## src/rtl/cdb_rr_arbiter_pkg.sv

```systemverilog
// Shared definitions for the Common Data Bus: default widths, broadcast record,
// functional-unit source indices and a small wrap-around helper.
package cdb_pkg;

    localparam int CDB_TAG_W  = 5;
    localparam int CDB_DATA_W = 32;

    typedef struct packed {
        logic                  valid;
        logic [CDB_TAG_W-1:0]  tag;
        logic [CDB_DATA_W-1:0] value;
    } cdb_bcast_t;

    localparam int SRC_ALU    = 0;
    localparam int SRC_BRANCH = 1;
    localparam int SRC_LSU    = 2;
    localparam int SRC_MUL    = 3;

    function automatic int wrap_inc(input int idx, input int n);
        return (idx + 1 >= n) ? 0 : idx + 1;
    endfunction

endpackage

```

## src/rtl/cdb_rr_arbiter_src_fifo.sv

```systemverilog
// Per-source result buffer: decouples a functional unit from CDB arbitration.
// Depth need not be a power of two; flush empties it and discards that cycle's push/pop.
module cdb_src_fifo
    import cdb_pkg::*;
#(
    parameter int BUF_DEPTH = 2,
    parameter int TAG_W     = CDB_TAG_W,
    parameter int DATA_W    = CDB_DATA_W
) (
    input  logic              clk,
    input  logic              rst,
    input  logic              flush,
    input  logic              push,
    input  logic [TAG_W-1:0]  push_tag,
    input  logic [DATA_W-1:0] push_value,
    input  logic              pop,
    output logic [TAG_W-1:0]  head_tag,
    output logic [DATA_W-1:0] head_value,
    output logic              empty,
    output logic              full
);

    localparam int CNT_W = $clog2(BUF_DEPTH + 1);
    localparam int PTR_W = (BUF_DEPTH > 1) ? $clog2(BUF_DEPTH) : 1;

    logic [CNT_W-1:0]  count;
    logic [PTR_W-1:0]  wr_ptr;
    logic [PTR_W-1:0]  rd_ptr;
    logic [TAG_W-1:0]  tag_mem   [BUF_DEPTH];
    logic [DATA_W-1:0] value_mem [BUF_DEPTH];
    logic              push_ok;
    logic              pop_ok;

    function automatic logic [PTR_W-1:0] ptr_inc(input logic [PTR_W-1:0] p);
        if (p == PTR_W'(BUF_DEPTH - 1))
            return '0;
        else
            return p + PTR_W'(1);
    endfunction

    assign empty      = (count == '0);
    assign full       = (count == CNT_W'(BUF_DEPTH));
    // A full buffer refuses a push even when it is being popped this cycle.
    assign push_ok    = push && !full;
    assign pop_ok     = pop && !empty;
    assign head_tag   = tag_mem[rd_ptr];
    assign head_value = value_mem[rd_ptr];

    always_ff @(posedge clk or posedge rst) begin
        if (rst) begin
            count  <= '0;
            wr_ptr <= '0;
            rd_ptr <= '0;
        end else if (flush) begin
            count  <= '0;
            wr_ptr <= '0;
            rd_ptr <= '0;
        end else begin
            if (push_ok)
                wr_ptr <= ptr_inc(wr_ptr);
            if (pop_ok)
                rd_ptr <= ptr_inc(rd_ptr);
            case ({push_ok, pop_ok})
                2'b10:   count <= count + CNT_W'(1);
                2'b01:   count <= count - CNT_W'(1);
                default: count <= count;
            endcase
        end
    end

    always_ff @(posedge clk) begin
        if (push_ok && !flush) begin
            tag_mem[wr_ptr]   <= push_tag;
            value_mem[wr_ptr] <= push_value;
        end
    end

endmodule

```

## src/rtl/cdb_rr_arbiter.sv

```systemverilog
// Common Data Bus arbiter: buffers results from NUM_SRC functional units, grants one
// non-empty buffer per cycle (round-robin or fixed priority) and registers the broadcast.
module cdb_rr_arbiter
    import cdb_pkg::*;
#(
    parameter int NUM_SRC   = 4,
    parameter int TAG_W     = CDB_TAG_W,
    parameter int DATA_W    = CDB_DATA_W,
    parameter int BUF_DEPTH = 2,
    parameter int ARB_MODE  = 0
) (
    input  logic                       clk,
    input  logic                       rst,
    input  logic                       flush,
    input  logic [NUM_SRC-1:0]         src_valid,
    output logic [NUM_SRC-1:0]         src_ready,
    input  logic [NUM_SRC*TAG_W-1:0]   src_tag,
    input  logic [NUM_SRC*DATA_W-1:0]  src_value,
    output logic                       cdb_valid,
    output logic [TAG_W-1:0]           cdb_tag,
    output logic [DATA_W-1:0]          cdb_value,
    output logic [$clog2(NUM_SRC)-1:0] cdb_src
);

    localparam int SRC_W = $clog2(NUM_SRC);

    logic [NUM_SRC-1:0] req;
    logic [NUM_SRC-1:0] empty;
    logic [NUM_SRC-1:0] full;
    logic [NUM_SRC-1:0] pop;
    logic [TAG_W-1:0]   head_tag   [NUM_SRC];
    logic [DATA_W-1:0]  head_value [NUM_SRC];
    logic [SRC_W-1:0]   rr_ptr;
    logic [SRC_W-1:0]   grant_idx;
    logic               grant;

    for (genvar i = 0; i < NUM_SRC; i++) begin : g_src
        assign src_ready[i] = !full[i];
        assign req[i]       = !empty[i];
        assign pop[i]       = grant && (grant_idx == SRC_W'(i));

        cdb_src_fifo #(
            .BUF_DEPTH (BUF_DEPTH),
            .TAG_W     (TAG_W),
            .DATA_W    (DATA_W)
        ) u_fifo (
            .clk        (clk),
            .rst        (rst),
            .flush      (flush),
            .push       (src_valid[i] && !full[i]),
            .push_tag   (src_tag[i*TAG_W +: TAG_W]),
            .push_value (src_value[i*DATA_W +: DATA_W]),
            .pop        (pop[i]),
            .head_tag   (head_tag[i]),
            .head_value (head_value[i]),
            .empty      (empty[i]),
            .full       (full[i])
        );
    end

    // Arbitration looks only at buffered entries, never at same-cycle src_valid,
    // so a fresh result always spends at least one cycle in its buffer.
    always_comb begin
        int               idx;
        logic [SRC_W-1:0] idx_w;
        grant     = 1'b0;
        grant_idx = '0;
        idx       = 0;
        idx_w     = '0;
        for (int off = 0; off < NUM_SRC; off++) begin
            if (ARB_MODE == 0)
                idx = (int'(rr_ptr) + off) % NUM_SRC;
            else
                idx = off;
            idx_w = SRC_W'(idx);
            if (!grant && req[idx_w]) begin
                grant     = 1'b1;
                grant_idx = idx_w;
            end
        end
    end

    // Broadcast register stage; payload holds its last value when nothing is granted.
    always_ff @(posedge clk or posedge rst) begin
        if (rst) begin
            cdb_valid <= 1'b0;
            cdb_tag   <= '0;
            cdb_value <= '0;
            cdb_src   <= '0;
            rr_ptr    <= '0;
        end else if (flush) begin
            cdb_valid <= 1'b0;
            rr_ptr    <= '0;
        end else begin
            cdb_valid <= grant;
            if (grant) begin
                cdb_tag   <= head_tag[grant_idx];
                cdb_value <= head_value[grant_idx];
                cdb_src   <= grant_idx;
                if (ARB_MODE == 0)
                    rr_ptr <= SRC_W'(wrap_inc(int'(grant_idx), NUM_SRC));
            end
        end
    end

endmodule

```

## config.mk

```make
export PLATFORM = asap7
export DESIGN_NAME = cdb_rr_arbiter
export DESIGN_NICKNAME = d
export VERILOG_FILES = /design/src/rtl/cdb_rr_arbiter_pkg.sv /design/src/rtl/cdb_rr_arbiter_src_fifo.sv /design/src/rtl/cdb_rr_arbiter.sv
export SDC_FILE = /design/constraint.sdc
export NUM_CORES = 1
export LEC_CHECK = 0
export ABC_CLOCK_PERIOD_IN_PS = 558
export BUFFER_PORTS_ARGS = -buffer_cell BUFx2_ASAP7_75t_R
export CAP_MARGIN = 20
export CORE_MARGIN = 1
export CORE_UTILIZATION = 54
export CORNER = WC
export CTS_CLUSTER_SIZE = 40
export DETAILED_ROUTE_END_ITERATION = 6
export HOLD_SLACK_MARGIN = 10.0
export PLACE_DENSITY = 0.78
export SYNTH_ARGS = -nofsm -noshare
export SYNTH_HDL_FRONTEND = slang
export SYNTH_HIERARCHICAL = 1
export SYNTH_MINIMUM_KEEP_SIZE = 0
export SYNTH_SLANG_ARGS = --single-unit
```

## constraint.sdc

```tcl
# times in ps, capacitances in fF
create_clock -name clk -period 558 [get_ports clk]
set_input_delay 27.9 -clock clk [delete_from_list [all_inputs] [get_ports clk]]
set_output_delay 27.9 -clock clk [all_outputs]
set_load 3 [all_outputs]
```

After elaboration in Yosys (flattened, before gate mapping). Memory sizes are Yosys's and may differ from the RTL's. Cells that the tools add are included. Widths: inputs -> output; s select.

Register bits: 58. Memory bits (writable): 296. Bits of input ports: 155. Logic and storage cells: 188. Memories kept: 8.

$add $sub $neg: 20. Magnitude comparators: 6. Equal/unequal tests: 15. Muxes and demuxes: 66. Bitwise operators: 2. Reduce and logical (&&, ||, !) cells: 54.

Memories: g_src[0].u_fifo.value_mem (depth 2, width 32, read ports 1, clocked after Yosys merged registers in 0, write ports 1, line cdb_rr_arbiter_src_fifo.sv:30) `logic [DATA_W-1:0] value_mem [BUF_DEPTH];`; g_src[1].u_fifo.value_mem (depth 2, width 32, read ports 1, clocked after Yosys merged registers in 0, write ports 1, line cdb_rr_arbiter_src_fifo.sv:30); g_src[2].u_fifo.value_mem (depth 2, width 32, read ports 1, clocked after Yosys merged registers in 0, write ports 1, line cdb_rr_arbiter_src_fifo.sv:30); g_src[3].u_fifo.value_mem (depth 2, width 32, read ports 1, clocked after Yosys merged registers in 0, write ports 1, line cdb_rr_arbiter_src_fifo.sv:30); g_src[0].u_fifo.tag_mem (depth 2, width 5, read ports 1, clocked after Yosys merged registers in 0, write ports 1, line cdb_rr_arbiter_src_fifo.sv:29) `logic [TAG_W-1:0] tag_mem [BUF_DEPTH];`; g_src[1].u_fifo.tag_mem (depth 2, width 5, read ports 1, clocked after Yosys merged registers in 0, write ports 1, line cdb_rr_arbiter_src_fifo.sv:29); 2 more memories.

Operator list (count): $bmux 32 s2 (1); $mux 32 (2); $mux 1 (41); $logic_and 1x1->1 (23); $mux 2 (11); $eq 2x2->1 const B (10); $reduce_bool 2->1 (9); $pmux 2 s2 (4); $logic_not 1->1 (12); $lt 2x3->1 const B (4); $reduce_bool 3->1 (4); $add 2x1->2 const B (5); $bmux 5 s2 (1); $eq 2x1->1 const B (5); $logic_not 2->1 (5); $mux 5 (2); $add 1x1->1 const B (8); $bmux 1 s2 (4); $sub 2x1->2 const B (4); $ge 3x3->1 const B (2); $add 2x2->2 const B (2); $add 2x1->3 const B (1); $not 2->3 (1); $reduce_and 2->1 (1); $not 1->1 (1).

Logic depth before layout (Yosys ltp). Gate-level depths: netlist of run 1.

Depth in word-level cells: 20. Mapped depth: 12. Mapped depth without buffers: 9.

Hierarchy. The synthesis of run 1 kept the hierarchy.

Modules (own cells, without submodules): cdb_src_fifo (times used 4, cells each 433, area each 53.377 µm², sequential area each 23.095 µm²); cdb_rr_arbiter (times used 1, cells each 371, area each 50.593 µm², sequential area each 15.921 µm²).

Least setup slack after synthesis of run 1. OpenSTA, ideal clock, no wires.

Path kind: reg2reg. Start: register g_src[0].u_fifo.count[1]. End: register g_src[0].u_fifo.rd_ptr. Arrival time: 568.8 ps. Slack: -44.6 ps. Cell stages (with the launch flop): 13. Path buffers: 3. Cell sequence: DFFASRHQNx1 > AND2x2 > BUFx12f > OAI21x1 > AO21x1 > AO22x1 > BUFx2 > BUFx2 > AND3x1 > INVx1 > OR2x2 > XOR2x2 > AND2x2.

Cells in the longest elaborated chain, start to end: 18.

RTL lines: start: declaration (line cdb_rr_arbiter_src_fifo.sv:26) `logic [CNT_W-1:0] count;`; start signal: assignment (line cdb_rr_arbiter_src_fifo.sv:64) `2'b10: count <= count + CNT_W'(1);`; start signal: assignment (line cdb_rr_arbiter_src_fifo.sv:65) `2'b01: count <= count - CNT_W'(1);`; start signal: assignment (line cdb_rr_arbiter_src_fifo.sv:66) `default: count <= count;`; $logic_not 2->1 (*) (line cdb_rr_arbiter_src_fifo.sv:41) `assign empty = (count == '0);`; via empty[0] (line cdb_rr_arbiter.sv:28) `logic [NUM_SRC-1:0] empty;`; $logic_not 1->1 (*) (line cdb_rr_arbiter.sv:39) `assign req[i] = !empty[i];`; $bmux 1 s2 (line cdb_rr_arbiter.sv:76) `if (!grant && req[idx_w]) begin`; $mux 1 (not written as such) (line cdb_rr_arbiter.sv:76); $mux 1 (line cdb_rr_arbiter.sv:76); $logic_not 1->1 (line cdb_rr_arbiter.sv:76); $logic_and 1x1->1 (line cdb_rr_arbiter.sv:76); [... 4 more ...]; $logic_not 1->1 (line cdb_rr_arbiter.sv:76); $logic_and 1x1->1 (line cdb_rr_arbiter.sv:76); $mux 2 (line cdb_rr_arbiter.sv:76); $logic_not 2->1 (line cdb_rr_arbiter.sv:40) `assign pop[i] = grant && (grant_idx == SRC_W'(i));`; $logic_and 1x1->1 (*) (line cdb_rr_arbiter.sv:40); via pop[0] (line cdb_rr_arbiter.sv:30) `logic [NUM_SRC-1:0] pop;`; $logic_and 1x1->1 (*) (line cdb_rr_arbiter_src_fifo.sv:45) `assign pop_ok = pop && !empty;`; $reduce_bool 2->1 (no source line) (*); end signal: assignment (line cdb_rr_arbiter_src_fifo.sv:62) `rd_ptr <= ptr_inc(rd_ptr);`; end: declaration (line cdb_rr_arbiter_src_fifo.sv:28) `logic [PTR_W-1:0] rd_ptr;`.

Mark *: on every way through the listed nets, which the timed path passes. The rest lies on a longest branch. The select of a mux whose other input is x is not followed. A chain may end at the register's enable or synchronous reset.

Worst setup path after layout of run 1.
Start: register g_src[0].u_fifo.count[1]. End: memory g_src[0].u_fifo/value_mem[1][30] in the netlist's numbering.

Cells in the longest elaborated chain, start to end: 7.

RTL lines: $eq 2x2->1 (*) (line cdb_rr_arbiter_src_fifo.sv:42) `assign full = (count == CNT_W'(BUF_DEPTH));`; via full[0] (line cdb_rr_arbiter.sv:29) `logic [NUM_SRC-1:0] full;`; $logic_not 1->1 (*) (line cdb_rr_arbiter_src_fifo.sv:44, cdb_rr_arbiter.sv:50); $logic_and 1x1->1 (line cdb_rr_arbiter.sv:50) `.push (src_valid[i] && !full[i]),`; $logic_and 1x1->1 (*) (line cdb_rr_arbiter_src_fifo.sv:44) `assign push_ok = push && !full;`; $logic_and 1x1->1 (*) (line cdb_rr_arbiter_src_fifo.sv:72) `if (push_ok && !flush) begin`; $mux 1 (*) (line cdb_rr_arbiter_src_fifo.sv:72); $mux 1 (not written as such) (*) (line cdb_rr_arbiter_src_fifo.sv:74) `value_mem[wr_ptr] <= push_value;`; end: declaration (line cdb_rr_arbiter_src_fifo.sv:30).

Mark *: on every way through the listed nets, which the timed path passes. The rest lies on a longest branch.

==> results.json, run 1 <==
{
  "slew_violations": 0,
  "final.setup.tns_ps": 0,
  "m3WireLength_um": 3442,
  "clock-sinks": 354,
  "netlist_area_um2": 264.1,
  "async_reset_ff_share_pct": 16.38,
  "core_area_um2": 483.0,
  "num_rows": 81,
  "synth_comb_area_leader": "compound AO/OA/AOI/OAI gates",
  "via_count": 22272,
  "synth_most_common_cell": "INVx1",
  "dieWidth_um": 24.12,
  "die_y_um": 24.12,
  "p_sw_mw": 1.166,
  "fillers": 2295,
  "groute.usage.overall_pct": 13.48,
  "clockBufferDepth": 3,
  "required_ps": 677,
  "grt_pass1_wl_um": 10170,
  "multi_input_area_um2": 120.4,
  "period_share_pct": 99.78,
  "power_mw": 3.399,
  "drt_iter0_markers": 568,
  "cp-start-kind": "flip-flop",
  "drive_gt1_share_pct": 53.17,
  "hold_depth": 5,
  "die-area_um2": 581.5,
  "max_freq_mhz": 1796,
  "switching_share_pct": 34.31,
  "wl_um": 6928,
  "post-route-drc-count": 0,
  "cts-root-buf": "BUFx8",
  "finalHoldWorstSlack_ps": 16.80,
  "syn_to_final_growth_pct": 23.74,
  "clk_latency_ps": 136,
  "p_int_mw": 2.229,
  "wl_per_cell_um": 2.263,
  "worst_pin_slew_ps": 250.4,
  "cts_tree": "done",
  "layout_min_cycle_time_ps": 556.8,
  "ys_ff_latch": 354,
  "synth.top_cell.area_share_pct": 32.68,
  "synth-compound-area-share_pct": 28.17,
  "finalSetupViolCount": 0,
  "yosysWarnings": 36,
  "viasPerCell": 7.274,
  "grt.overflow.total": 0,
  "cts_buffers": 21,
  "htree_levels": 1,
  "powerDensity_mw_per_mm2": 10400,
  "synthFlopType": "DFFHQNx1",
  "cp-end-kind": "flip-flop",
  "critPathKind": "reg -> reg",
  "p_leak_nw": 3931,
  "dp_slack_ps": 34.64,
  "ant_nets": 0,
  "peakVddDrop_uv": 7779,
  "power_frac_clock_pct": 13.5,
  "grt_pass1_vias": 19487,
  "synth_area_leaders": "DFFHQNx1 (33%), AND3x1 (9.8%), AO21x2 (9.3%)",
  "p_seq_share_pct": 36.8,
  "wl_m2_um": 2325,
  "layout_setup_ws_ps": 1.205,
  "critical_path.max_fanout": 68,
  "max_slew_margin_pct": 21.75,
  "initial_utilization_pct": 54.68,
  "netlist_instances": 2103,
  "io_buffers": 198,
  "synthTopCellsByCount": "INVx1 (370), AND3x1 (297), DFFHQNx1 (296), AO21x2 (240), OA21x2 (205)",
  "io_pins": 199,
  "status": "completed",
  "ys_types": 32,
  "r2r_cells": 9,
  "synth_top_area_cell": "DFFHQNx1",
  "regArea_um2": 108.3,
  "gp_congestion": 0.6012,
  "fin_skew_ps": 14.59,
  "synthSimpleGateAreaFrac_pct": 16.88,
  "ys_seq_area_share_pct": 41.01,
  "fin_nets": 3040,
  "grt_max_degree": 69,
  "hold_violations": 0,
  "synth_fa_ha_area_share_pct": 0,
  "dr_wl_m4_um": 951,
  "first_pass_iters": 4,
  "synth_xor_area_share_pct": 0.4858,
  "hp-class": "in -> reg",
  "maxCapViolations": 0,
  "p_comb_share_pct": 49.7,
  "arrival_ps": 676,
  "clk_pin_slew_ps": 26,
  "dp_hpwl_um": 4579,
  "syn_area_per_cell_um2": 0.1256,
  "diodes": 0
}
## power by group through the flow
stage	clock network (mW)	logic, mW	registers [mW]
after floorplan	0	1.40	1.25
after global placement	0	1.57	1.26
after detailed placement	0	1.59	1.27
after CTS	0.457	1.65	1.25
after global routing	0.475	1.75	1.26
final	0.459	1.69	1.25
## final cells by class
| type | count | share of cell area, % |
|---|---|---|
| multi-input combinational | 1199 | 36.83 |
| sequential | 354 | 33.14 |
| timing repair buffer | 874 | 19.92 |
| inverter | 377 | 5.135 |
| clock buffer | 31 | 2.472 |
| tap | 162 | 1.445 |
| tie | 58 | 0.7763 |
| clock inverter | 7 | 0.2811 |
## kinds of logic (layout without fill, tap and decap cells)
| kind of cell | count (synthesis) | count (layout) |
|---|---|---|
| compound gates | 687 | 687 |
| xor+xnor | 8 | 8 |
| buf+inv | 545 | 1289 |
| flops | 354 | 354 |
| other cells | 5 | 58 |
| simple gates | 504 | 504 |
## critical path: stages (launching register included)
cell	delay, ps
DFFASRHQNx1	115
INVx1	36
AND2x2	37
INVx1	15
AND2x2	43
OA211x2	91
BUFx10	71
AND3x1	44
BUFx2	29
AO21x2	37
## registers in the layout, summed over array words and instances (netlist names)
name and flops:
g_src.u_fifo/value_mem 256, cdb_tag 5, g_src.u_fifo/rd_ptr 4, cdb_value 32
g_src.u_fifo/tag_mem 40, g_src.u_fifo/wr_ptr 4, cdb_src 2, g_src.u_fifo/count 8
rr_ptr 2, cdb_valid 1
## stage by stage
stage          area, um^2  utilization, %  std cells
2_1_floorplan       266.6               -       2156
6_report            326.8           67.66       3062
4_1_cts             318.4           65.93       2948
3_3_place_gp        273.5           56.62       2417
5_1_grt             326.8           67.66       3062
3_5_place_dp        273.5           56.62       2417
## cells in the final DEF, fill, tap and decap left out, types with 2 or more instances in the layout
| cell | count |
|---|---|
| OA211x2 | 90 |
| INVx8 | 2 |
| NAND2x2 | 8 |
| INVx3 | 2 |
| AO32x1 | 4 |
| AO22x1 | 2 |
| OR2x2 | 5 |
| BUFx8 | 5 |
| AO21x2 | 240 |
| XNOR2x2 | 4 |
| NOR2x1 | 5 |
| BUFx4f | 2 |
| OA21x2 | 205 |
| AO21x1 | 68 |
| OR3x1 | 4 |
| OA31x2 | 4 |
| XOR2x2 | 4 |
| BUFx2 | 841 |
| OA22x2 | 33 |
| NAND2x1 | 163 |
| BUFx10 | 4 |
| AOI221x1 | 3 |
| AO221x1 | 35 |
| BUFx16f | 18 |
| TIEHIx1 | 58 |
| DFFASRHQNx1 | 58 |
| AND3x1 | 296 |
| AND2x2 | 21 |
| BUFx6f | 10 |
| BUFx3 | 18 |
| INVx1 | 363 |
| DFFHQNx1 | 296 |
| INVx5 | 3 |
| BUFx5 | 6 |
| INVx2 | 13 |
## layer usage
layer,up-vias,GRT usage (%),part of all wire [%]
M7,-,0.01913,0
M6,0,0,0.043
M5,2,2.473,2.9
M4,170,3.675,14
M3,1663,28.19,50
M2,11954,31.26,34
M1,8483,-,-
## path summary, 6_finish.rpt
path                                                    end                              from  slack, ps
setup reg to reg           g_src[0].u_fifo/value_mem[1][30]          g_src[0].u_fifo/count[1]          1
min in group asynchronous          g_src[1].u_fifo/count[0]                               rst         31
hold reg to reg            g_src[2].u_fifo/value_mem[1][31]  g_src[2].u_fifo/value_mem[1][31]         98
setup / recovery           g_src[0].u_fifo/value_mem[1][30]          g_src[0].u_fifo/count[1]          1
max in group asynchronous                      cdb_value[3]                               rst        322
hold / removal                                    rr_ptr[0]                             flush         17
## timing repair
item	CTS	global route
setup buffers	0	3
endpoints found under the setup margin	0	25
resized for setup	0	2
hold buffers	493	111
endpoints found under the hold margin	356	74
No activity file was read; power rests on OpenSTA's default activity.
==> run 2, diff against run 1 <==
--- a/config.mk
+++ b/config.mk
@@ -11,10 +11,12 @@
 export CORE_MARGIN = 1
 export CORE_UTILIZATION = 54
 export CORNER = WC
+export CTS_BUF_LIST = BUFx16f_ASAP7_75t_R
 export CTS_CLUSTER_SIZE = 40
 export DETAILED_ROUTE_END_ITERATION = 6
 export HOLD_SLACK_MARGIN = 10.0
 export PLACE_DENSITY = 0.78
+export SETUP_SLACK_MARGIN = 2.0
 export SYNTH_ARGS = -nofsm -noshare
 export SYNTH_HDL_FRONTEND = slang
 export SYNTH_HIERARCHICAL = 1
==> results.json, run 2 (synthesis gave the netlist of run 1 again) <==
{
  "status": "completed",
  "crit_path_end": "g_src[0].u_fifo/rd_ptr",
  "r2r_cells": 10,
  "drive_gt1_share_pct": 47.59,
  "max_slew_margin_pct": 23.20,
  "peakVddDrop_uv": 8244,
  "grt_max_degree": 69,
  "slew_violations": 0,
  "cp-end-kind": "flip-flop",
  "hold_violations": 0,
  "htree_levels": 1,
  "layout_common_cells": "BUFx2 (534), INVx1 (365), AND3x1 (296), DFFHQNx1 (296), AO21x2 (240)",
  "clk_latency_ps": 104,
  "hold_depth": 4,
  "fin_skew_ps": 11.39,
  "worst_pin_slew_ps": 245.8,
  "die-area_um2": 581.5,
  "syn_to_final_growth_pct": 15.11,
  "clock-sinks": 354,
  "finalSetupViolCount": 0,
  "r2r-end": "g_src[0].u_fifo/rd_ptr",
  "diodes": 0,
  "r2r_start": "g_src[0].u_fifo/count[1]",
  "placed_cells": 2417,
  "top_regs": "g_src.u_fifo/value_mem (256), g_src.u_fifo/tag_mem (40), cdb_value (32)",
  "postCtsSetupBuffers": 0,
  "groute.usage.overall_pct": 12.93,
  "fin_nets": 2735,
  "hp-class": "in -> reg",
  "drt_iter0_markers": 464,
  "cp-startpoint": "g_src[0].u_fifo/count[1]",
  "required_ps": 626,
  "io_buffers": 198,
  "powerDensity_mw_per_mm2": 10930,
  "grt.overflow.total": 0,
  "maxCapViolations": 0,
  "critical_path.max_fanout": 9,
  "grt_pass1_wl_um": 9745,
  "wl_um": 6437,
  "die_y_um": 24.12,
  "initial_utilization_pct": 54.68,
  "wl_per_cell_um": 2.335,
  "p_leak_nw": 3487,
  "cts_tree": "done",
  "cp-start-kind": "flip-flop",
  "grt_pass1_vias": 18330,
  "critPathKind": "reg -> reg",
  "dieWidth_um": 24.12,
  "rsz0062_at_grt": "false",
  "ant_nets": 0,
  "gp_congestion": 0.6012,
  "hp-start": "src_value[16]",
  "via_count": 20484,
  "core_area_um2": 483.0,
  "viasPerCell": 7.430,
  "max_freq_mhz": 1853,
  "io_pins": 199,
  "arrival_ps": 608,
  "dp_hpwl_um": 4579,
  "regMostFlops": "g_src.u_fifo/value_mem",
  "post_cts_resized": 0,
  "r2r_setup_slack_ps": 18,
  "cts_buffers": 21,
  "final_cell_count_no_fill": 2757,
  "clk_pin_slew_ps": 23,
  "cts-root-buf": "BUFx16f",
  "num_rows": 81,
  "first_pass_iters": 4,
  "fillers": 2483,
  "final.setup.tns_ps": 0,
  "layout_min_cycle_time_ps": 539.8,
  "largest_reg_flops": 256,
  "period_share_pct": 96.74,
  "ctsHoldBuffers": 302,
  "post-route-drc-count": 0,
  "layout_commonest_cell": "BUFx2",
  "clockBufferDepth": 3
}
[run 2: through the flow]
stage	cell area (um^2)	hold slack, ps	setup WS, ps	utilization [%]	power [mW]
after CTS	304.0	10.32	23.77	62.94	3.311
after global routing	304.0	10.85	4.741	62.94	3.420
after global placement	273.5	64.83	38.51	56.62	2.833
final	304.0	15.37	18.19	62.94	3.324
after detailed placement	273.5	64.49	34.64	56.62	2.854
after floorplan	266.6	12.49	5.840	-	2.649
[run 2: worst min-delay path by stage]
stage / to
finish: g_src[0].u_fifo/value_mem[0][16]
global route: g_src[0].u_fifo/value_mem[0][16]
CTS: g_src[0].u_fifo/value_mem[0][16]
detailed placement: g_src[3].u_fifo/count[1]
global placement: g_src[3].u_fifo/wr_ptr
floorplan: g_src[0].u_fifo/count[0]
[run 2: area by class of cell]
| class | instances | area (um^2) | area share, % |
|---|---|---|---|
| multi-input combinational | 1199 | 120.4 | 39.60 |
| inverter | 377 | 16.78 | 5.520 |
| tap | 162 | 4.724 | 1.554 |
| clock inverter | 16 | 1.429 | 0.4700 |
| clock buffer | 22 | 7.057 | 2.321 |
| tie | 58 | 2.537 | 0.8345 |
| timing repair buffer | 569 | 42.81 | 14.08 |
| sequential | 354 | 108.3 | 35.62 |
[run 2: where the power goes]
| part | internal, mW | switching, mW |
|---|---|---|
| Clock | 0.222 | 0.217 |
| Sequential | 1.11 | 0.140 |
| Combinational | 0.847 | 0.787 |
[run 2: worst max-delay path, stage by stage, from the launching register on]
cell and delay, ps:
DFFASRHQNx1 119, AND2x2 61, BUFx2 51, OAI21x1 21
AO21x1 36, AO22x2 38, AND3x4 46, INVx2 16
OR2x2 37, XOR2x2 48, AND2x2 28
[run 2: layer usage]
metal  part of all wire (%)  vias up  wire (um)  track usage [%]
M6                        0        0          0                0
M2                       35    10957       2222            30.62
M5                      2.8        2        181            2.204
M4                       14      174        931            3.874
M1                        -     7873          -                -
M3                       48     1478       3102            26.38
M7                        0        -          0                0
==> run 3, diff against run 2 <==
--- a/config.mk
+++ b/config.mk
@@ -6,16 +6,16 @@
 export NUM_CORES = 1
 export LEC_CHECK = 0
 export ABC_CLOCK_PERIOD_IN_PS = 558
-export BUFFER_PORTS_ARGS = -buffer_cell BUFx2_ASAP7_75t_R
 export CAP_MARGIN = 20
 export CORE_MARGIN = 1
-export CORE_UTILIZATION = 54
+export CORE_UTILIZATION = 55
 export CORNER = WC
 export CTS_BUF_LIST = BUFx16f_ASAP7_75t_R
 export CTS_CLUSTER_SIZE = 40
 export DETAILED_ROUTE_END_ITERATION = 6
+export DONT_BUFFER_PORTS = 1
 export HOLD_SLACK_MARGIN = 10.0
-export PLACE_DENSITY = 0.78
+export PLACE_DENSITY = 0.76
 export SETUP_SLACK_MARGIN = 2.0
 export SYNTH_ARGS = -nofsm -noshare
 export SYNTH_HDL_FRONTEND = slang
==> results.json, run 3 (synthesis gave the netlist of run 1 again) <==
{
  "initial_utilization_pct": 55.91,
  "crit_chain": "AND2x2 > INVx1 > AND2x2 > OA211x2 > BUFx3 > AND3x1 > BUFx2 > AO21x2 > BUFx2",
  "arrival_ps": 633,
  "post-route-drc-count": 0,
  "fin_nets": 2937,
  "critical_path.max_stage_delay_ps": 116,
  "die_y_um": 23.91,
  "dieWidth_um": 23.91,
  "cp-end-kind": "flip-flop",
  "ant_nets": 0,
  "clockBufferDepth": 3,
  "diodes": 0,
  "grt.overflow.total": 0,
  "clk_pin_slew_ps": 23,
  "layout_commonest_cell": "BUFx2",
  "drive_gt1_share_pct": 51.31,
  "htree_levels": 1,
  "viasPerCell": 7.390,
  "io_buffers": 0,
  "groute.usage.overall_pct": 13.92,
  "r2r-end": "g_src[0].u_fifo/value_mem[0][28]",
  "hold_depth": 4,
  "cts-root-buf": "BUFx16f",
  "p_leak_nw": 3829,
  "wl_per_cell_um": 2.396,
  "hold_violations": 0,
  "peakVddDrop_uv": 6009,
  "regMostFlops": "g_src.u_fifo/value_mem",
  "power_mw": 3.426,
  "path_delay_family": "buffers and inverters",
  "first_pass_iters": 4,
  "maxCapViolations": 0,
  "hp-class": "in -> reg",
  "clk_latency_ps": 104,
  "cp-startpoint": "g_src[0].u_fifo/count[0]",
  "cp-start-kind": "flip-flop",
  "max_slew_margin_pct": 23.80,
  "layout_setup_ws_ps": 9.010,
  "r2r_cells": 9,
  "grt_pass1_wl_um": 10070,
  "largest_reg_flops": 256,
  "critPathKind": "reg -> reg",
  "finalSetupViolCount": 0,
  "layout_common_cells": "BUFx2 (740), INVx1 (366), AND3x1 (296), DFFHQNx1 (296), AO21x2 (240)",
  "fin_skew_ps": 10.52,
  "dp_slack_ps": 41.30,
  "status": "completed",
  "grt_max_degree": 57,
  "cpMaxStageDelayCell": "DFFASRHQNx1",
  "io_pins": 199,
  "via_count": 21838,
  "worst_pin_slew_ps": 243.8,
  "crit_path_end": "g_src[0].u_fifo/value_mem[0][28]",
  "core_area_um2": 472.4,
  "crit_cells": 9,
  "clock-sinks": 354,
  "cts_buffers": 21,
  "final.setup.tns_ps": 0,
  "r2r_setup_slack_ps": 9,
  "layout_min_cycle_time_ps": 549.0,
  "gp_congestion": 0.6163,
  "critPathBufInv": 4,
  "syn_to_final_growth_pct": 20.42,
  "wl_um": 7080,
  "cts_tree": "done",
  "grt_pass1_vias": 18326,
  "powerDensity_mw_per_mm2": 10770,
  "r2r_start": "g_src[0].u_fifo/count[0]",
  "period_share_pct": 98.39,
  "top_regs": "g_src.u_fifo/value_mem (256), g_src.u_fifo/tag_mem (40), cdb_value (32)",
  "final_cell_count_no_fill": 2955,
  "slew_violations": 0,
  "drt_iter0_markers": 678,
  "num_rows": 80,
  "placed_cells": 2216,
  "critical_path.max_fanout": 19,
  "max_freq_mhz": 1822,
  "die-area_um2": 571.8,
  "dp_hpwl_um": 4596,
  "required_ps": 642
}
run 3: cell types whose count changed in the layout (fill, tap and decap cells not counted), moves of 2 or more:
cell,delta
BUFx3,-3
INVx5,-2
BUFx2,+206
BUFx4f,+3
INVx2,-2
BUFx6f,-6
run 3: layout make-up:
| type | instances | area, um^2 |
|---|---|---|
| inverter | 377 | 16.78 |
| sequential | 354 | 108.3 |
| tap | 160 | 4.666 |
| clock inverter | 14 | 0.9623 |
| tie | 58 | 2.537 |
| fill | 2319 | 154.4 |
| timing repair buffer | 771 | 57.36 |
| multi-input combinational | 1199 | 120.4 |
| clock buffer | 22 | 7.057 |
run 3: what timing repair did:
| action | CTS | global route |
|---|---|---|
| endpoints found under the hold margin | 358 | 133 |
| setup endpoints to repair | 0 | 60 |
| hold buffers | 451 | 248 |
| resized for setup | 0 | 8 |
| setup buffers | 0 | 4 |
run 3: how the worst min path moves through the flow:
stage | to | startpoint | slack (ps)
finish | g_src[1].u_fifo/value_mem[1][25] | src_value[57] | 10
global route | g_src[0].u_fifo/value_mem[0][24] | src_value[24] | 9
CTS | g_src[3].u_fifo/value_mem[0][25] | src_value[121] | -52
detailed placement | g_src[1].u_fifo/count[1] | rst | 17
global placement | g_src[1].u_fifo/count[1] | rst | 16
floorplan | g_src[0].u_fifo/count[0] | rst | 12
run 3: where the power goes:
| part | leakage, nW | internal, mW | switching [mW] |
|---|---|---|---|
| logic | 2640 | 0.913 | 0.827 |
| clock network | 169 | 0.219 | 0.215 |
| registers | 1020 | 1.11 | 0.140 |
run 3: worst reg2reg max path: stages, from the launching register on:
cell	delay [ps]
DFFASRHQNx1	116
AND2x2	49
INVx1	18
AND2x2	45
OA211x2	92
BUFx3	79
AND3x1	53
BUFx2	32
AO21x2	22
BUFx2	26
run 3: per-stage QoR:
stage | util (%) | area [um^2] | hold WS (ps)
floorplan | - | 266.6 | 12.49
global placement | 54.73 | 258.6 | 15.85
detailed placement | 54.73 | 258.6 | 17.04
CTS | 63.39 | 299.5 | -51.79
global route | 67.32 | 318.0 | 9.483
finish | 67.32 | 318.0 | 10.21
run 3: layer usage:
metal | wire length [um] | GRT usage (%) | vias to the layer above
M1 | - | - | 8275
M4 | 1109 | 4.479 | 184
M2 | 2360 | 33.47 | 11527
M6 | 8 | 0 | 0
M5 | 200 | 3.133 | 4
M3 | 3400 | 27.25 | 1848
M7 | 0 | 0 | -
